--- src/rtl/jtag_tap_pkg.sv ---
// Shared TAP state encoding, DR selection and the 1149.1 next-state rule.
// Purely combinational definitions; no latency and no backpressure.
package jtag_tap_pkg;

  typedef enum logic [3:0] {
    TLR   = 4'hF,
    RTI   = 4'hC,
    SELDR = 4'h7,
    CAPDR = 4'h6,
    SHDR  = 4'h2,
    EX1DR = 4'h1,
    PADR  = 4'h3,
    EX2DR = 4'h0,
    UPDR  = 4'h5,
    SELIR = 4'h4,
    CAPIR = 4'hE,
    SHIR  = 4'hA,
    EX1IR = 4'h9,
    PAIR  = 4'hB,
    EX2IR = 4'h8,
    UPIR  = 4'hD
  } tap_state_t;

  typedef enum logic [1:0] {
    DR_BYPASS = 2'd0,
    DR_IDCODE = 2'd1,
    DR_USER   = 2'd2
  } dr_sel_t;

  localparam int IDCODE_LEN = 32;

  function automatic tap_state_t tap_next(input tap_state_t s, input logic tms);
    case (s)
      TLR:     return tms ? TLR   : RTI;
      RTI:     return tms ? SELDR : RTI;
      SELDR:   return tms ? SELIR : CAPDR;
      CAPDR:   return tms ? EX1DR : SHDR;
      SHDR:    return tms ? EX1DR : SHDR;
      EX1DR:   return tms ? UPDR  : PADR;
      PADR:    return tms ? EX2DR : PADR;
      EX2DR:   return tms ? UPDR  : SHDR;
      UPDR:    return tms ? SELDR : RTI;
      SELIR:   return tms ? TLR   : CAPIR;
      CAPIR:   return tms ? EX1IR : SHIR;
      SHIR:    return tms ? EX1IR : SHIR;
      EX1IR:   return tms ? UPIR  : PAIR;
      PAIR:    return tms ? EX2IR : PAIR;
      EX2IR:   return tms ? UPIR  : SHIR;
      UPIR:    return tms ? SELDR : RTI;
      default: return TLR;
    endcase
  endfunction

endpackage

--- src/rtl/jtag_edge_sync.sv ---
// Synchronises TCK/TMS/TDI into the fast clock and emits single-cycle TCK rise/fall pulses.
// Pin edge to pulse-driven action is 3 cycles; no backpressure, short TCK phases may be lost.
module jtag_edge_sync (
  input  logic i_clk,
  input  logic i_rst,
  input  logic i_tck,
  input  logic i_tms,
  input  logic i_tdi,
  output logic o_rise,
  output logic o_fall,
  output logic o_tms,
  output logic o_tdi
);

  logic       r_tck_s1, r_tck_s2, r_tck_s3;
  logic       r_tms_s1, r_tms_s2;
  logic       r_tdi_s1, r_tdi_s2;
  logic [1:0] r_fill;
  logic       r_armed;

  always_ff @(posedge i_clk) begin
    if (i_rst) begin
      r_tck_s1 <= 1'b0;
      r_tck_s2 <= 1'b0;
      r_tck_s3 <= 1'b0;
      r_tms_s1 <= 1'b0;
      r_tms_s2 <= 1'b0;
      r_tdi_s1 <= 1'b0;
      r_tdi_s2 <= 1'b0;
      r_fill   <= 2'b00;
      r_armed  <= 1'b0;
    end else begin
      r_tck_s1 <= i_tck;
      r_tck_s2 <= r_tck_s1;
      r_tck_s3 <= r_tck_s2;
      r_tms_s1 <= i_tms;
      r_tms_s2 <= r_tms_s1;
      r_tdi_s1 <= i_tdi;
      r_tdi_s2 <= r_tdi_s1;
      r_fill   <= {r_fill[0], 1'b1};
      // Rises count only once TCK has been seen low, so a TCK held high through reset is not an edge.
      if (r_fill[1] && !r_tck_s2) r_armed <= 1'b1;
    end
  end

  assign o_rise = r_tck_s2 & ~r_tck_s3 & r_armed;
  assign o_fall = ~r_tck_s2 & r_tck_s3;
  assign o_tms  = r_tms_s2;
  assign o_tdi  = r_tdi_s2;

endmodule

--- src/rtl/jtag_tap_resp.sv ---
// JTAG TAP responder (IR, BYPASS, IDCODE, USER DR) running on FASTCLK from sampled TCK/TMS/TDI.
// Actions land 3 FASTCLK cycles after a TCK pin edge; no backpressure, TCK phases must last >=4 cycles.
module jtag_tap_resp import jtag_tap_pkg::*; #(
  parameter int                  IR_WIDTH   = 8,
  parameter int                  DR_WIDTH   = 16,
  parameter logic [31:0]         IDCODE_VAL = 32'h1DB7_0093,
  parameter logic [IR_WIDTH-1:0] IDCODE_INS = IR_WIDTH'(8'h01),
  parameter logic [IR_WIDTH-1:0] USER_INS   = IR_WIDTH'(8'h02)
) (
  input  logic                FASTCLK,
  input  logic                RST,
  input  logic                TCK,
  input  logic                TMS,
  input  logic                TDI,
  output logic                TDO,
  output logic                TDO_EN,
  input  logic [DR_WIDTH-1:0] USER_DIN,
  output logic [DR_WIDTH-1:0] USER_DOUT,
  output logic                UPDATE_STB,
  output logic                CAPTURE_STB,
  output logic [3:0]          TAP_STATE,
  output logic [IR_WIDTH-1:0] IR_OUT
);

  localparam int SH_W     = (DR_WIDTH > IDCODE_LEN) ? DR_WIDTH : IDCODE_LEN;
  localparam int SH_IDX_W = $clog2(SH_W);

  tap_state_t          r_state, w_state_nxt;
  dr_sel_t             w_sel;
  logic                w_rise, w_fall, w_tms, w_tdi;
  logic [IR_WIDTH-1:0] r_ir, r_ir_sh;
  logic [SH_W-1:0]     r_dr_sh, w_dr_shifted, w_dr_cap;
  logic [SH_IDX_W-1:0] w_msb;
  logic [DR_WIDTH-1:0] r_user_dout;
  logic                r_tdo, r_tdo_en, r_upd_stb, r_cap_stb;

  jtag_edge_sync u_sync (
    .i_clk  (FASTCLK),
    .i_rst  (RST),
    .i_tck  (TCK),
    .i_tms  (TMS),
    .i_tdi  (TDI),
    .o_rise (w_rise),
    .o_fall (w_fall),
    .o_tms  (w_tms),
    .o_tdi  (w_tdi)
  );

  always_ff @(posedge FASTCLK) begin
    if (RST) r_state <= TLR;
    else     r_state <= w_state_nxt;
  end

  always_comb begin
    w_state_nxt = r_state;
    if (w_rise) w_state_nxt = tap_next(r_state, w_tms);
  end

  always_comb begin
    w_sel = DR_BYPASS;
    if (r_ir == IDCODE_INS)    w_sel = DR_IDCODE;
    else if (r_ir == USER_INS) w_sel = DR_USER;
  end

  // One shifter serves every DR; TDI enters at the MSB of whichever length is selected.
  always_comb begin
    w_msb    = '0;
    w_dr_cap = '0;
    case (w_sel)
      DR_IDCODE: begin
        w_msb    = SH_IDX_W'(IDCODE_LEN - 1);
        w_dr_cap = SH_W'(IDCODE_VAL);
      end
      DR_USER: begin
        w_msb    = SH_IDX_W'(DR_WIDTH - 1);
        w_dr_cap = SH_W'(USER_DIN);
      end
      default: ;
    endcase
    w_dr_shifted        = r_dr_sh >> 1;
    w_dr_shifted[w_msb] = w_tdi;
  end

  always_ff @(posedge FASTCLK) begin
    if (RST) begin
      r_ir        <= IDCODE_INS;
      r_ir_sh     <= '0;
      r_dr_sh     <= '0;
      r_user_dout <= '0;
      r_tdo       <= 1'b0;
      r_tdo_en    <= 1'b0;
      r_upd_stb   <= 1'b0;
      r_cap_stb   <= 1'b0;
    end else begin
      r_upd_stb <= 1'b0;
      r_cap_stb <= 1'b0;
      if (w_rise) begin
        case (r_state)
          TLR:   r_ir <= IDCODE_INS;
          CAPDR: begin
            r_dr_sh   <= w_dr_cap;
            r_cap_stb <= (w_sel == DR_USER);
          end
          SHDR:  r_dr_sh <= w_dr_shifted;
          CAPIR: r_ir_sh <= IR_WIDTH'(2'b01);
          SHIR:  r_ir_sh <= {w_tdi, r_ir_sh[IR_WIDTH-1:1]};
          default: ;
        endcase
      end
      if (w_fall) begin
        r_tdo_en <= (r_state == SHDR) || (r_state == SHIR);
        if (r_state == SHDR)      r_tdo <= r_dr_sh[0];
        else if (r_state == SHIR) r_tdo <= r_ir_sh[0];
        if (r_state == UPIR) r_ir <= r_ir_sh;
        if (r_state == UPDR && w_sel == DR_USER) begin
          r_user_dout <= r_dr_sh[DR_WIDTH-1:0];
          r_upd_stb   <= 1'b1;
        end
      end
    end
  end

  assign TDO         = r_tdo;
  assign TDO_EN      = r_tdo_en;
  assign USER_DOUT   = r_user_dout;
  assign UPDATE_STB  = r_upd_stb;
  assign CAPTURE_STB = r_cap_stb;
  assign TAP_STATE   = r_state;
  assign IR_OUT      = r_ir;

endmodule

--- config.mk ---
export PLATFORM = asap7
export DESIGN_NAME = jtag_tap_resp
export DESIGN_NICKNAME = d
export VERILOG_FILES = /design/src/rtl/jtag_tap_pkg.sv /design/src/rtl/jtag_edge_sync.sv /design/src/rtl/jtag_tap_resp.sv
export SDC_FILE = /design/constraint.sdc
export NUM_CORES = 1
export LEC_CHECK = 0
export ABC_AREA = 1
export ABC_CLOCK_PERIOD_IN_PS = 530
export BUFFER_PORTS_ARGS = -buffer_cell BUFx4_ASAP7_75t_R
export CAP_MARGIN = 20
export CORE_ASPECT_RATIO = 0.8
export CORE_UTILIZATION = 55
export CORNER = WC
export CTS_CLUSTER_DIAMETER = 5
export CTS_CLUSTER_SIZE = 8
export DETAILED_ROUTE_END_ITERATION = 7
export PLACE_DENSITY = 0.87
export RECOVER_POWER = 50
export SETUP_SLACK_MARGIN = 2.0
export SLEW_MARGIN = 15
export SYNTH_ARGS = -nofsm -noshare
export SYNTH_HDL_FRONTEND = slang
export SYNTH_SLANG_ARGS = --single-unit
--- constraint.sdc ---
# times in ps, capacitances in fF
create_clock -name FASTCLK -period 530 [get_ports FASTCLK]
set_input_delay 106 -clock FASTCLK [delete_from_list [all_inputs] [get_ports FASTCLK]]
set_output_delay 106 -clock FASTCLK [all_outputs]
set_load 2 [all_outputs]
# After elaboration in Yosys (flattened, before gate mapping)
# Index checks and enable logic that the tools add are counted.
totals:
  regBits: 82
  input_bits: 21
  word_cells: 96
classes:
  order_cmp: 2
  n_eq_ne: 19
  muxes: 30
  bitwise_logic: 8
  n_reduce_logical: 18
op_table:
  columns: ["cell", "count"]
  rows:
  - ["case mux 32 bit (2 select lines)", 1]
  - ["case mux 29 bit (2 select lines)", 1]
  - ["case mux 4 bit (12 select lines)", 1]
  - ["bitwise mux 32 bit", 1]
  - ["equality test 4 bit (second input constant)", 8]
  - ["two-way mux 8 bit", 4]
  - ["equality test 4 x 3 -> 1 bit (second input constant)", 4]
  - ["two-way mux 2 bit", 8]
  - ["case mux 8 bit (2 select lines)", 1]
  - ["two-way mux 3 bit", 4]
  - ["case mux 5 bit (2 select lines)", 1]
  - ["equality test 4 x 2 -> 1 bit (second input constant)", 2]
  - ["equality test 8 x 1 -> 1 bit (second input constant)", 1]
  - ["equality test 8 x 2 -> 1 bit (second input constant)", 1]
  - ["AND reduction 2 bit", 4]
  - ["less-than comparator 5 x 6 -> 1 bit (second input constant)", 1]
  - ["two-way mux 1 bit", 6]
  - ["nonzero test 2 bit", 3]
  - ["OR reduction 2 bit", 3]
  - ["OR reduction 3 bit", 2]
  - ["demux 1 bit (select 5 bit)", 1]
  - ["greater-or-equal comparator 5 x 1 -> 1 bit (second input constant)", 1]
  - ["inverter 1 bit", 5]
  - ["equality test 4 x 1 -> 1 bit (second input constant)", 1]
  - ["8 further kinds", 12]

# Logic depth before layout (Yosys ltp)
# Gate-level depths: netlist of run 1.
logic_depth:
  depth_word: 11
  mapped_depth: 8
  ltp_nobuf: 7

# Cells and area by module
# From an unflattened synthesis of run 1, not the netlist that was laid out.
unflattened:
  hier_cells: 464
  hier_area_um2: 59.822
by_module_without_submodules:
  columns: ["mod", "n_inst", "cells_per_inst", "area_each_um2", "seq_area_each_um2"]
  rows:
  - ["jtag_tap_resp", 1, 435, 54.952, 20.995]
  - ["jtag_edge_sync", 1, 29, 4.870, 2.916]

# Worst setup path before layout of run 1
# Ideal clock, no wire load.
synth_timing:
  path_type: "flip-flop to flip-flop"
  startpoint: "register r_state[0], in the netlist TAP_STATE[0]"
  endpoint: "register r_user_dout[10], in the netlist USER_DOUT[10]"
  arrival_time_ps: 356.5
  required_ps: 500.0
  setup_slack_ps: 143.5
  stages_incl_launch_ff: 8
  period_less_slack_ps: 386.5
  path_cell_list: "DFFHQNx1 > INVx4 > NAND2x2 > NOR2x1 > NAND2x2 > BUFx12f > NOR3x1 > NOR2x2"
synth_via:
  elab_chain_cells: 3
synth_rtl:
  columns: ["item", "line_no", "text"]
  rows:
  - ["from (decl)", "jtag_tap_resp.sv:28", "tap_state_t r_state, w_state_nxt;"]
  - ["from (signal assigned)", "jtag_tap_resp.sv:51", "else r_state <= w_state_nxt;"]
  - ["equality test 4 x 3 -> 1 bit", "jtag_tap_resp.sv:115", "if (r_state == UPDR && w_sel == DR_USER) begin"]
  - ["logical AND 1 bit", "jtag_tap_resp.sv:115", null]
  - ["AND reduction 2 bit (no source line)", null, null]
  - ["to (signal assigned)", "jtag_tap_resp.sv:116", "r_user_dout <= r_dr_sh[DR_WIDTH-1:0];"]
  - ["to (decl)", "jtag_tap_resp.sv:34", "logic [DR_WIDTH-1:0] r_user_dout;"]
# No other way between the ends.
# A chain may end at the register's enable or synchronous reset.

# Final worst setup path of run 1
layout_timing:
  startpoint: "register r_state[0], in the netlist TAP_STATE[0]"
  endpoint: "register r_dr_sh[24]"
layout_via:
  elab_chain_cells: 3
  elab_cells_between_ends: 5
  classes_between: "2 x eq/ne; 1 x mux; 2 x reduce/logical"
layout_rtl:
  columns: ["item", "line_no", "text"]
  rows:
  - ["equality test 4 x 2 -> 1 bit / equality test 4 x 3 -> 1 bit (equally long branches)", "jtag_tap_resp.sv:98", "case (r_state)"]
  - ["nonzero test 2 bit (no source line)", null, null]
  - ["AND reduction 2 bit (no source line)", null, null]
  - ["to (signal assigned)", "jtag_tap_resp.sv:101", "r_dr_sh <= w_dr_cap;"]
  - ["to (signal assigned)", "jtag_tap_resp.sv:104", "SHDR: r_dr_sh <= w_dr_shifted;"]
  - ["to (decl)", "jtag_tap_resp.sv:32", "logic [SH_W-1:0] r_dr_sh, w_dr_shifted, w_dr_cap;"]
# Parallel ways exist; a longest one is shown, timed or not.

==> run_results.csv, run 1 <==
group,metric,value,unit
synthesis,syn_avg_cell_area,0.129,um2
power_and_ir_drop,fin_total_pwr,0.000243,W
clocking,clk_latency,92,ps
detailed_routing,dr_total_vias,4052,
detailed_routing,drc,0,
setup_path,critPathTopFamily,"flip-flops",
sta,finalClockSkew,6.05,ps
place,post-place-cells,588,
setup_path,criticalPathCategory,"reg -> reg",
power_and_ir_drop,intPower,0.000189,W
floorplan,pin_count,53,
final_layout,syn_to_final_growth,11.5,%
global_routing,grt_pass1_vias,3950,
place,portBuffers,52,
setup_path,slowest_delay,128,ps
final_layout,final_nets,552,
synthesis,synth_cells,482,
detailed_routing,postRouteAntennaNets,0,
power_and_ir_drop,switching_share,0.217,
floorplan,dieArea,160,um2
sta,period_minus_slack,472,ps
synthesis,ys_types,30,
sta,finalCritPeriodShare,0.890,
synthesis,synthesis.area,62.4,um2
setup_path,crit_arrival,542,ps
setup_path,cp-start-kind,"register",
setup_path,crit_buf_inv,2,
floorplan,coreArea,109,um2
place,dpl-instance-area,68.0,um2
setup_path,crit_path_top_delay_cell,"DFFHQNx1",
clocking,cts_sinks,82,
floorplan,die_h,11.5,um
synthesis,synth-seq-cells,82,
global_routing,grt_max_degree,30,
clocking,cts_tree,"built",
setup_path,path_cells,"NAND2x2 > NOR2x1 > INVx1 > NOR2x2 > BUFx2 > OA21x2 > OA21x2",
run_status,run_status,"finished, final reports clean",
clocking,cts.reportedPaths.clkPinSlew,35,ps
global_routing,gr-total-overflow,0,
detailed_routing,drtPass1Iterations,4,
synthesis,yosysSeqAreaShare,0.383,
clocking,ctsResizeCount,0,
sta,maxSlewHeadroom,0.438,
sta,tightest_slew,180,ps
final_layout,drive_gt1_frac,0.284,
setup_path,required,601,ps
sta,maxSlewViolCount,0,
sta,fin_setup_tns,0,ps
detailed_routing,drtIter0Drc,83,
detailed_routing,wl,1060,um
detailed_routing,wl_per_cell,1.75,um
setup_path,cpMostUsedCell,"OA21x2",
hold_path,hold_class,"in -> reg",
setup_path,path_max_fanout,16,
place,place.gp.congestion,0.565,
sta,fmax,2120,MHz
clocking,ctsLongestPathBuffers,2,
power_and_ir_drop,power_density,3490,nW/um2
detailed_routing,post_drt_via_cell_ratio,6.71,
global_routing,grt_first_pass_wirelength,1810,um
setup_path,endpoint_kind,"register",
flow_run,drv_cap,0,
sta,worst_hold_slack,53.4,ps
synthesis,synth.net_count,503,
floorplan,initial_core_util,0.572,
sta,rsz0062_at_grt,"false",
final_layout,final_area,69.5,um2
final_layout,antenna_cells,0,
clocking,htreeDepth,3,
clocking,cts_hold_buffers,0,
global_routing,grt.total_usage,0.0856,
floorplan,die_x,13.9,um
power_and_ir_drop,p_seq_frac,0.598,
sta,setup_viol,0,
final_layout,instances_no_fill,604,
clocking,cts_buffers,9,
power_and_ir_drop,p_sw,0.0000526,W
place,dp_hpwl,796,um
floorplan,num_rows,34,
power_and_ir_drop,ir_drop,1250,uV
sta,final-hold-violation-count,0,
power_and_ir_drop,leakagePower,958,nW
power_and_ir_drop,share_comb_of_total_power,0.047,
synthesis,yosysWarnings,1,
power_and_ir_drop,pwr-share-clk,0.354,
clocking,cts-root-buf,"BUFx4",
clocking,cts_setup_buffers,0,
-- area by class of cell --
class | instances | area [um2]
flip-flops and latches | 82 | 23.9
well taps | 68 | 1.98
clock inverters | 1 | 0.0729
fillers | 551 | 39.5
clock buffers | 15 | 1.57
inverters | 73 | 3.38
multi-input cells | 301 | 32.4
repair buffers | 64 | 6.24
-- cells in the mapped netlist, drive strengths merged --
cell type | count | area share
DFFHQN | 82 | 0.38
INV | 73 | 0.055
NOR2 | 49 | 0.082
AOI21 | 40 | 0.075
NAND2 | 38 | 0.058
AO21 | 36 | 0.050
OA21 | 33 | 0.054
OAI21 | 29 | 0.054
BUF | 26 | 0.042
NOR3 | 18 | 0.046
AND3 | 17 | 0.024
AND2 | 12 | 0.017
NAND3 | 12 | 0.033
OR3 | 10 | 0.014
AND4 | 2 | 0.0033
AO32 | 2 | 0.0037
OR2 | 2 | 0.0028
AOI211 | 1 | 0.0028
-- flip-flops by register name, indices dropped and copies added (netlist names), 2 cells and up --
signal	cells
r_dr_sh	32
TAP_STATE	4
IR_OUT	8
u_sync.r_fill	2
USER_DOUT	16
r_ir_sh	8
-- logic make-up after synthesis --
logic type	after synthesis	share of synthesized area
flip-flops	82	0.383
AND/OR/NAND/NOR	160	0.280
buffers and inverters	99	0.0968
AO/OA/AOI/OAI	141	0.240
-- stage by stage --
stage | worst slack, ps | util
final | 58.3 | 0.638
after global routing | 42.2 | 0.638
after CTS | 75.5 | 0.639
after detailed placement | 89.4 | 0.624
after global placement | 95.3 | 0.624
after floorplan | 144 | -
-- power groups by stage --
| stage | Clock (W) | Sequential, W | Combinational, W |
|---|---|---|---|
| 6_report | 0.0000860 | 0.000145 | 0.0000115 |
| 3_5_place_dp | 0 | 0.000151 | 0.0000116 |
| 3_3_place_gp | 0 | 0.000151 | 0.0000115 |
| 4_1_cts | 0.0000868 | 0.000145 | 0.0000116 |
| 5_1_grt | 0.0000915 | 0.000145 | 0.0000121 |
| 2_1_floorplan | 0 | 0.000151 | 0.00000773 |
-- path summary, 6_finish.rpt --
path                                 startpoint              end  slack, ps  cells after the start
worst max-delay path               TAP_STATE[0]      r_dr_sh[24]         58                      7
worst min-delay path                        TCK  u_sync.r_tck_s1         53                      2
worst max register to register     TAP_STATE[0]      r_dr_sh[24]         58                      7
worst min register to register  u_sync.r_tdi_s1     u_sync.o_tdi         72                      1
-- cells in the final DEF (no fill, tap or decap), drive strengths merged --
master / instances
DFFHQN: 82
AND4: 2
AOI211: 1
AND3: 17
OA21: 33
AO21: 36
AOI21: 40
NAND2: 38
NOR2: 49
NAND3: 12
AO32: 2
AND2: 12
INV: 74
OR3: 10
NOR3: 18
OAI21: 29
BUF: 79
OR2: 2
-- metal layers --
layer,track usage,share of wire,wire length (um)
M2,0.202,0.40,420
M3,0.169,0.48,511
M4,0.0272,0.092,97
M5,0.0194,0.026,28
M6,0,0,0
M7,0,0,0
No activity file was read; power rests on OpenSTA's default activity.
==> inputs of run 2 (changes only) <==
--- a/config.mk
+++ b/config.mk
@@ -12,11 +12,12 @@
 export CORE_ASPECT_RATIO = 0.8
 export CORE_UTILIZATION = 55
 export CORNER = WC
+export CTS_BUF_LIST = BUFx8_ASAP7_75t_R
 export CTS_CLUSTER_DIAMETER = 5
 export CTS_CLUSTER_SIZE = 8
 export DETAILED_ROUTE_END_ITERATION = 7
 export PLACE_DENSITY = 0.87
-export RECOVER_POWER = 50
+export RECOVER_POWER = 100
 export SETUP_SLACK_MARGIN = 2.0
 export SLEW_MARGIN = 15
 export SYNTH_ARGS = -nofsm -noshare
==> run_results.csv, run 2 (synthesis results as in run 1) <==
group,metric,value,unit
global_routing,gr-total-overflow,0,
power_and_ir_drop,pwr-share-clk,0.398,
clocking,htreeDepth,3,
setup_path,endpoint_kind,"register",
final_layout,mostFrequentLayoutCells,"DFFHQNx1 (82), INVx1 (71), BUFx4 (51)",
sta,finalClockSkew,4.06,ps
final_layout,syn_to_final_growth,12.3,%
clocking,ctsLongestPathBuffers,2,
power_and_ir_drop,leakagePower,969,nW
power_and_ir_drop,power_density,3740,nW/um2
clocking,ctsResizeCount,0,
power_and_ir_drop,p_seq_frac,0.558,
setup_path,crit_arrival,537,ps
hold_path,hold_class,"reg -> reg",
power_and_ir_drop,ir_drop,1450,uV
detailed_routing,drtIter0Drc,120,
setup_path,required,586,ps
place,post-place-cells,588,
sta,final-hold-violation-count,0,
global_routing,grt_first_pass_wirelength,1830,um
place,dpl-instance-area,68.0,um2
clocking,clk_latency,76,ps
final_layout,final_nets,552,
sta,maxSlewViolCount,0,
final_layout,drive_gt1_frac,0.276,
sta,fmax,2080,MHz
detailed_routing,postRouteAntennaNets,0,
power_and_ir_drop,fin_total_pwr,0.000262,W
clocking,cts_setup_buffers,0,
sta,rsz0062_at_grt,"false",
setup_path,path_cells,"INVx3 > NOR2x1 > NAND2x1 > NOR2x2 > NAND2x2 > BUFx2 > NOR3x1 > NOR2x2",
sta,worst_hold_slack,72.1,ps
detailed_routing,wl,1060,um
detailed_routing,dr_total_vias,4037,
final_layout,final_common_cell,"DFFHQNx1",
power_and_ir_drop,p_sw,0.0000545,W
floorplan,die_x,13.9,um
setup_path,crit_path_top_delay_cell,"DFFHQNx1",
clocking,cts_tree,"built",
final_layout,antenna_cells,0,
place,place.gp.congestion,0.565,
detailed_routing,post_drt_via_cell_ratio,6.68,
floorplan,dieArea,160,um2
floorplan,pin_count,53,
global_routing,grt_max_degree,30,
global_routing,grt_pass1_vias,3939,
floorplan,initial_core_util,0.572,
final_layout,largest_reg_flops,32,
power_and_ir_drop,intPower,0.000206,W
sta,maxSlewHeadroom,0.428,
place,dp_hpwl,796,um
sta,setup_viol,0,
place,portBuffers,52,
setup_path,path_max_fanout,16,
clocking,cts.reportedPaths.clkPinSlew,23,ps
global_routing,grt.total_usage,0.0868,
clocking,cts_hold_buffers,0,
floorplan,die_h,11.5,um
detailed_routing,drtPass1Iterations,4,
setup_path,r2r_slack,49,ps
setup_path,criticalPathCategory,"reg -> reg",
sta,period_minus_slack,481,ps
clocking,cts_sinks,82,
floorplan,coreArea,109,um2
power_and_ir_drop,switching_share,0.208,
clocking,cts-root-buf,"BUFx8",
floorplan,num_rows,34,
sta,fin_setup_tns,0,ps
run_status,run_status,"finished, final reports clean",
setup_path,cp-start-kind,"register",
sta,tightest_slew,183,ps
final_layout,instances_no_fill,604,
power_and_ir_drop,share_comb_of_total_power,0.044,
final_layout,top_register,"r_dr_sh",
setup_path,cpMostUsedCell,"NOR2x2",
flow_run,drv_cap,0,
final_layout,final_area,70.0,um2
setup_path,slowest_delay,107,ps
sta,finalCritPeriodShare,0.908,
clocking,cts_buffers,9,
detailed_routing,drc,0,
detailed_routing,wl_per_cell,1.75,um
==> run 2: changes by cell type in the layout (fill, tap and decap cells not counted), sizes merged <==
cell  change
BUF       -4
INV       +4
==> run 2: per-layer routing <==
layer / routed length [um] / vias to the layer above / GRT usage / share of wire
M7: 0 / - / 0 / 0
M6: 0 / 0 / 0 / 0
M5: 33 / 0 / 0.0240 / 0.031
M4: 96 / 39 / 0.0280 / 0.091
M3: 506 / 212 / 0.168 / 0.48
M2: 423 / 2132 / 0.204 / 0.40
M1: - / 1654 / - / -
==> run 2: final timing paths <==
path	from	end	cells after the start
setup / recovery	IR_OUT[0]	USER_DOUT[14]	8
hold / removal	u_sync.r_tdi_s1	u_sync.o_tdi	1
setup reg to reg	IR_OUT[0]	USER_DOUT[14]	8
hold reg to reg	u_sync.r_tdi_s1	u_sync.o_tdi	1
==> run 2: per-stage QoR <==
stage,worst slack (ps),utilization
2_1_floorplan,144,-
3_3_place_gp,95.3,0.624
3_5_place_dp,89.4,0.624
4_1_cts,86.1,0.644
5_1_grt,36.3,0.642
6_report,48.8,0.642
==> run 2: area by class of cell <==
cell class | instances | area, um2
well taps | 68 | 1.98
clock inverters | 5 | 0.262
fillers | 537 | 39.0
clock buffers | 11 | 1.92
flip-flops and latches | 82 | 23.9
inverters | 73 | 3.37
repair buffers | 64 | 6.23
multi-input cells | 301 | 32.4
==> run 2: worst max-delay path: cells and delay by family, from the launching register on <==
family | cells | cell delay (ps)
buffers and inverters | 2 | 122
flip-flops | 1 | 107
AND/OR/NAND/NOR | 6 | 218
==> run 2: power by group through the flow <==
| stage | Sequential (W) | Combinational [W] | Clock, W |
|---|---|---|---|
| final | 0.000146 | 0.0000115 | 0.000104 |
| after global routing | 0.000146 | 0.0000121 | 0.000110 |
| after CTS | 0.000146 | 0.0000116 | 0.000105 |
| after detailed placement | 0.000151 | 0.0000116 | 0 |
| after global placement | 0.000151 | 0.0000115 | 0 |
| after floorplan | 0.000151 | 0.00000773 | 0 |
